==> src/rtl/imu_sensor_regfile.sv <==
// imu_sensor_regfile
// Avalon-MM slave register file for the IMU subsystem.
// Collects NUM_IN sensor result channels with new-data and overrun flags
// and an optional coherent snapshot (FREEZE). Exposes NUM_OUT host-written
// channels with one-cycle write strobes, and raises a registered level
// interrupt.
//
// Word address map (S = NUM_IN + NUM_OUT):
//   0 .. NUM_IN-1   input channel data (RO; snapshot while FREEZE=1)
//   NUM_IN .. S-1   output channel data (RW)
//   S               STATUS   new-data bitmask (RO)
//   S+1             CTRL     bit0 FREEZE, bit1 IRQ_EN (RW)
//   S+2             OVERRUN  overrun bitmask (write-1-to-clear)
//   others          read 0, writes ignored
// NUM_IN + NUM_OUT + 3 must not exceed 2**ADDR_W.

module imu_sensor_regfile #(
    parameter int NUM_IN  = 10,
    parameter int NUM_OUT = 3,
    parameter int DATA_W  = 32,
    parameter int ADDR_W  = 5
) (
    input  logic                      clk,
    input  logic                      reset_n,
    input  logic                      chipselect,
    input  logic [ADDR_W-1:0]         addr,
    input  logic                      read,
    input  logic                      write,
    input  logic [31:0]               writedata,
    output logic [31:0]               readdata,
    input  logic [NUM_IN*DATA_W-1:0]  in_data,
    input  logic [NUM_IN-1:0]         in_valid,
    output logic [NUM_OUT*DATA_W-1:0] out_data,
    output logic [NUM_OUT-1:0]        out_valid,
    output logic                      irq
);

    localparam int S = NUM_IN + NUM_OUT;

    localparam logic [ADDR_W-1:0] A_STATUS  = ADDR_W'(S);
    localparam logic [ADDR_W-1:0] A_CTRL    = ADDR_W'(S + 1);
    localparam logic [ADDR_W-1:0] A_OVERRUN = ADDR_W'(S + 2);

    // Zero-extend a channel value to the 32-bit Avalon data bus.
    function automatic logic [31:0] zext_data(input logic [DATA_W-1:0] v);
        logic [31:0] r;
        r = '0;
        r[DATA_W-1:0] = v;
        return r;
    endfunction

    // Zero-pad a per-input-channel bitmask to the 32-bit Avalon data bus.
    function automatic logic [31:0] zext_mask(input logic [NUM_IN-1:0] v);
        logic [31:0] r;
        r = '0;
        r[NUM_IN-1:0] = v;
        return r;
    endfunction

    // Channel storage and flags
    logic [DATA_W-1:0] live [NUM_IN];
    logic [DATA_W-1:0] snap [NUM_IN];
    logic [NUM_IN-1:0] new_flag;
    logic [NUM_IN-1:0] ovr;
    logic              freeze;
    logic              irq_en;

    // Decoded access controls
    logic               rd_en;
    logic               wr_en;
    logic [NUM_IN-1:0]  in_sel;
    logic [NUM_OUT-1:0] out_sel;
    logic               ctrl_wr;
    logic [NUM_IN-1:0]  rd_clr;
    logic [NUM_IN-1:0]  ovr_clr;
    logic [31:0]        rd_mux;

    // Address decode; chipselect gates both read and write.
    always_comb begin
        rd_en   = chipselect & read;
        wr_en   = chipselect & write;
        in_sel  = '0;
        out_sel = '0;
        for (int k = 0; k < NUM_IN; k++) begin
            in_sel[k] = (addr == ADDR_W'(k));
        end
        for (int j = 0; j < NUM_OUT; j++) begin
            out_sel[j] = (addr == ADDR_W'(NUM_IN + j));
        end
        ctrl_wr = wr_en && (addr == A_CTRL);
        rd_clr  = rd_en ? in_sel : '0;
        ovr_clr = (wr_en && (addr == A_OVERRUN)) ? writedata[NUM_IN-1:0] : '0;
    end

    // Read data mux over pre-edge register state; unmapped addresses give 0.
    always_comb begin
        rd_mux = '0;
        for (int k = 0; k < NUM_IN; k++) begin
            if (in_sel[k]) begin
                rd_mux = zext_data(freeze ? snap[k] : live[k]);
            end
        end
        for (int j = 0; j < NUM_OUT; j++) begin
            if (out_sel[j]) begin
                rd_mux = zext_data(out_data[j*DATA_W +: DATA_W]);
            end
        end
        if (addr == A_STATUS) begin
            rd_mux = zext_mask(new_flag);
        end
        if (addr == A_CTRL) begin
            rd_mux = {30'd0, irq_en, freeze};
        end
        if (addr == A_OVERRUN) begin
            rd_mux = zext_mask(ovr);
        end
    end

    // Live channel capture on each channel's valid strobe.
    always_ff @(posedge clk) begin
        if (!reset_n) begin
            for (int k = 0; k < NUM_IN; k++) begin
                live[k] <= '0;
            end
        end else begin
            for (int k = 0; k < NUM_IN; k++) begin
                if (in_valid[k]) begin
                    live[k] <= in_data[k*DATA_W +: DATA_W];
                end
            end
        end
    end

    // Snapshot all live channels only on a FREEZE 0->1 transition.
    always_ff @(posedge clk) begin
        if (!reset_n) begin
            for (int k = 0; k < NUM_IN; k++) begin
                snap[k] <= '0;
            end
        end else if (ctrl_wr && writedata[0] && !freeze) begin
            for (int k = 0; k < NUM_IN; k++) begin
                snap[k] <= live[k];
            end
        end
    end

    // CTRL register.
    always_ff @(posedge clk) begin
        if (!reset_n) begin
            freeze <= 1'b0;
            irq_en <= 1'b0;
        end else if (ctrl_wr) begin
            freeze <= writedata[0];
            irq_en <= writedata[1];
        end
    end

    // New-data and overrun flags; a same-cycle set always beats a clear.
    always_ff @(posedge clk) begin
        if (!reset_n) begin
            new_flag <= '0;
            ovr      <= '0;
        end else begin
            new_flag <= in_valid | (new_flag & ~rd_clr);
            ovr      <= (in_valid & new_flag) | (ovr & ~ovr_clr);
        end
    end

    // Host-written output channels with a one-cycle strobe per write.
    always_ff @(posedge clk) begin
        if (!reset_n) begin
            out_data  <= '0;
            out_valid <= '0;
        end else begin
            out_valid <= wr_en ? out_sel : '0;
            for (int j = 0; j < NUM_OUT; j++) begin
                if (wr_en && out_sel[j]) begin
                    out_data[j*DATA_W +: DATA_W] <= writedata[DATA_W-1:0];
                end
            end
        end
    end

    // Registered read data; holds its value when no read is sampled.
    always_ff @(posedge clk) begin
        if (!reset_n) begin
            readdata <= '0;
        end else if (rd_en) begin
            readdata <= rd_mux;
        end
    end

    // Registered interrupt, one cycle behind the new-data flags and IRQ_EN.
    always_ff @(posedge clk) begin
        if (!reset_n) begin
            irq <= 1'b0;
        end else begin
            irq <= irq_en & (|new_flag);
        end
    end

endmodule

==> config.mk <==
export PLATFORM = ihp-sg13g2
export DESIGN_NAME = imu_sensor_regfile
export DESIGN_NICKNAME = d
export VERILOG_FILES = /design/src/rtl/imu_sensor_regfile.sv
export SDC_FILE = /design/constraint.sdc
export NUM_CORES = 1
export LEC_CHECK = 0
export BUFFER_PORTS_ARGS = -buffer_cell sg13g2_buf_1
export CORE_AREA = 20 20 369 372
export CTS_BUF_LIST = sg13g2_buf_4 sg13g2_buf_8
export DETAILED_ROUTE_END_ITERATION = 10
export DIE_AREA = 0 0 389 392
export PLACE_DENSITY = 0.84
export SYNTH_ARGS = -nofsm -noshare
export SYNTH_HDL_FRONTEND = slang
export SYNTH_SLANG_ARGS = --single-unit
==> constraint.sdc <==
create_clock -name clk -period 1.35 [get_ports clk]
set_input_delay 0.135 -clock clk [delete_from_list [all_inputs] [get_ports clk]]
set_output_delay 0.135 -clock clk [all_outputs]
set_load 0.02 [all_outputs]
==> reports/results.tsv <==
stage	metric	value	unit
run_status	status	finished, violations left	
run_status	failing checks	max-fanout violations, negative setup slack	
global_routing	Top Usage Layer GRT	Metal2	
global_routing	largest net degree at the start of global routing	17	
placed_design	global placer's final weighted congestion	0.629	
global_routing	Global Route Metal3 Usage	31.4	%
setup_path	CP Class	reg -> reg	
floorplanning	row cnt	92	
clocking	# H-tree levels	4	
pwr	VDD IR-drop max	0.0165	V
clocking	clock slew at reported path FFs	0.04	ns
setup_path	CP Launch Type	flop	
worst_hold_path	Hold Startpoint	in_data[172]	
final_layout	post-layout util	85.8	%
timing	Tmin final	1.75	ns
floorplanning	Core Region	0.121	mm2
detailed_routing	final WL	357000	um
pwr	Flop pwr share	63.7	%
pwr	LEAKAGE	2.33	uW
setup_path	Worst setup EP type	flop	
global_routing	first-pass GRT wire length	393000	um
placed_design	IO buf count	503	
pwr	Switch Pwr	10800	uW
setup_path	reg2reg start	freeze$_SDFFE_PN0P_	
floorplanning	I/O pins	504	
clocking	cts bufs inserted	117	
clocking	CTS tree	done	
setup_path	WP data arrival	2.06	ns
worst_hold_path	Worst Hold Endpoint	live[5][12]$_SDFFCE_PN0P_	
global_routing	Metal4 Resource Use GR	10.1	%
floorplanning	starting density of the core	59.8	%
detailed_routing	remaining antenna violation count	0	
floorplanning	Die W	389	um
yosys	synth warn	1	
clocking	CTS Sinks	794	
pwr	internal power	41200	uW
global_routing	Metal2 Resource Use GR	54.3	%
floorplanning	Die Area	0.152	mm2
final_layout	layout cell share with drive strength beyond 1	15.4	%
detailed_routing	DR vias/cell	8.14	
setup_path	critical path required time	1.66	ns
yosys	Seq/Total Area, Yosys	53.7	%
global_routing	vias in the first global route	43200	
global_routing	gr ovfl total	0	
timing	setup tns final	-55.74	ns
timing	Final Max Tran Viols	0	
global_routing	All-Layer GR Usage	23.3	%
final_layout	Layout area overhead	43.5	%
timing	# setup viols final	368	
timing	worst-margin pin slew	0.441	ns
final_layout	multi-input gate area in the final layout	0.0300	mm2
final_layout	fin nets	6956	
timing	Setup Skew	0.0246	ns
timing	final worst setup slack	-0.399	ns
global_routing	initial antenna violation count	5	
clocking	Root Buffer	buf_8	
timing	RSZ-0062 raised after global routing	yes	
yosys	mapped cell area	0.0725	mm2
detailed_routing	Post-route DRC	0	
setup_path	r2r setup slk	-0.40	ns
clocking	Clock Path Buffers	3	
timing	Hold Violations, Final	0	
setup_path	worst-path maximum fanout	7	
clocking	worst-skew pair later-pin latency	0.44	ns
setup_path	Worst Setup SP	freeze$_SDFFE_PN0P_	
floorplanning	TAP cells	0	
worst_hold_path	Hold Crit Depth	3	
timing	slew margin rel.	82.4	%
setup_path	worst r2r dst	readdata[20]$_SDFFE_PN0P_	
worst_hold_path	Hold Crit Class	in -> reg	
timing	period utilization	130	%
setup_path	Reg2Reg Depth	8	
yosys	Mapped Cells	4289	
pwr	PwrDens	499	mW/mm2
pwr	Sw Ratio	20.7	%
floorplanning	DIE HEIGHT	392	um
detailed_routing	DRT Pass-1 Iters	8	
timing	max-fanout violation count	1	
yosys	synthesis-stage register bit count	794	
yosys	syn avg cell area	16.9	um2
placed_design	hpwl dp	185000	um
pwr	Clk pwr share	27.9	%
pwr	Logic pwr share	8.5	%
run	Max Cap Viol	0	
final_layout	Layout fillers	2864	
detailed_routing	via count	53700	
timing	fmax	0.572	GHz
detailed_routing	initial drt markers	10400	
detailed_routing	routed len/inst	54.0	um
yosys	number of distinct library cells after synthesis	31	
final_layout	register area	0.0389	mm2
-- placed cells by master, fill, tap and decap left out, types with 208 or more instances in the layout --
| cell | n |
|---|---|
| a22oi_1 | 208 |
| buf_1 | 913 |
| mux2_1 | 215 |
| nand2_2 | 296 |
| o21ai_1 | 363 |
| nand2_1 | 840 |
| dfrbpq_1 | 793 |
| tiehi | 794 |
| dlygate4sd3_1 | 346 |
| a21oi_1 | 452 |
| nand2b_1 | 355 |
| buf_8 | 284 |
-- synth_stat cells --
cell,n,area share [%]
a21o_1,2,0.035
a21oi_1,477,6.0
a221oi_1,16,0.32
a22oi_1,208,3.1
and2_1,33,0.41
and3_1,9,0.16
and4_1,2,0.040
buf_1,203,2.0
buf_16,16,1.0
buf_2,80,1.0
buf_4,39,0.78
buf_8,58,1.9
dfrbpq_1,794,54
inv_1,5,0.038
inv_2,1,0.010
mux2_1,220,5.5
nand2_1,1116,11
nand2_2,20,0.30
nand2b_1,355,4.4
nand3_1,82,1.0
nand3b_1,3,0.053
nand4_1,91,1.4
nor2_1,57,0.57
nor2_2,2,0.030
nor2b_1,8,0.10
nor3_1,20,0.25
nor3_2,3,0.068
nor4_1,4,0.060
o21ai_1,363,4.5
or2_1,1,0.013
tiehi,1,0.010
-- critical path: stages, from the launching register on --
cell and delay (ns):
dfrbpq_2 0.31, buf_8 0.14, buf_16 0.08, mux2_1 0.17
a22oi_1 0.27, nand4_1 0.30, buf_2 0.16, nor3_2 0.10
a21oi_1 0.09
-- repair_timing --
item / in CTS / in global routing
resized for setup: 503 / 359
endpoints found under the hold margin: 382 / 7
pin swaps: 95 / 120
setup endpoints to repair: 355 / 349
setup buffers: 57 / 98
hold buffers: 339 / 7
-- registers in the layout, summed over array words and instances, names as in the netlist --
register / count
out_data: 96
readdata: 32
ovr: 10
live: 320
freeze: 1
out_valid: 3
snap: 320
irq: 1
new_flag: 10
irq_en: 1
-- layout make-up --
| type | count | area share, % |
|---|---|---|
| Inverter | 6 | 0.0349 |
| Tie cell | 794 | 5.54 |
| Timing Repair Buffer | 1779 | 25.2 |
| Clock inverter | 4 | 0.0244 |
| Clock buffer | 129 | 2.93 |
| Sequential cell | 794 | 37.4 |
| Antenna cell | 4 | 0.0209 |
| Multi-Input combinational cell | 3092 | 28.8 |
-- logic make-up after synthesis --
logic type / share of synthesized area (%)
muxes: 5.51
AOI/OAI and AO/OA: 14.0
DFF: 53.7
buffers and inverters: 6.75
other: 0.0100
and+or+nand+nor: 20.1
-- routing by layer --
layer,vias to the layer above,part of all wire (%),routed length [um]
Metal1,19100,-,-
Metal2,24500,35,125000
Metal3,8773,35,125000
Metal4,1342,28,98900
Metal5,-,2.4,8640
-- power by group through the flow --
stage,combinational (uW),sequential [uW],clock (uW)
final,4400,33100,14500
after detailed placement,2810,33200,0
after floorplan,1460,33000,0
after global routing,4430,33000,14700
after global placement,2760,33200,0
after CTS,3500,32900,12900
-- through the flow --
stage | instances | power [uW] | instance area (um2) | hold slack, ns | setup WS (ns)
after floorplan | 5082 | 34500 | 78200 | 0.241 | 0.104
after CTS | 6516 | 49300 | 100000 | 0.000172 | -0.158
after global placement | 5984 | 36000 | 86400 | 0.280 | -0.320
after global routing | 6602 | 52100 | 104000 | -0.0141 | -0.336
after detailed placement | 5992 | 36000 | 86500 | 0.285 | -0.614
final | 6602 | 51900 | 104000 | 0.0207 | -0.399
-- worst max path at each step --
| stage | to |
|---|---|
| finish | readdata[20]$_SDFFE_PN0P_ |
| global route | readdata[20]$_SDFFE_PN0P_ |
| CTS | readdata[20]$_SDFFE_PN0P_ |
| detailed placement | readdata[20]$_SDFFE_PN0P_ |
| global placement | readdata[20]$_SDFFE_PN0P_ |
| floorplan | snap[8][19]$_SDFFCE_PN0P_ |
Power figures use the tool's default switching activity.
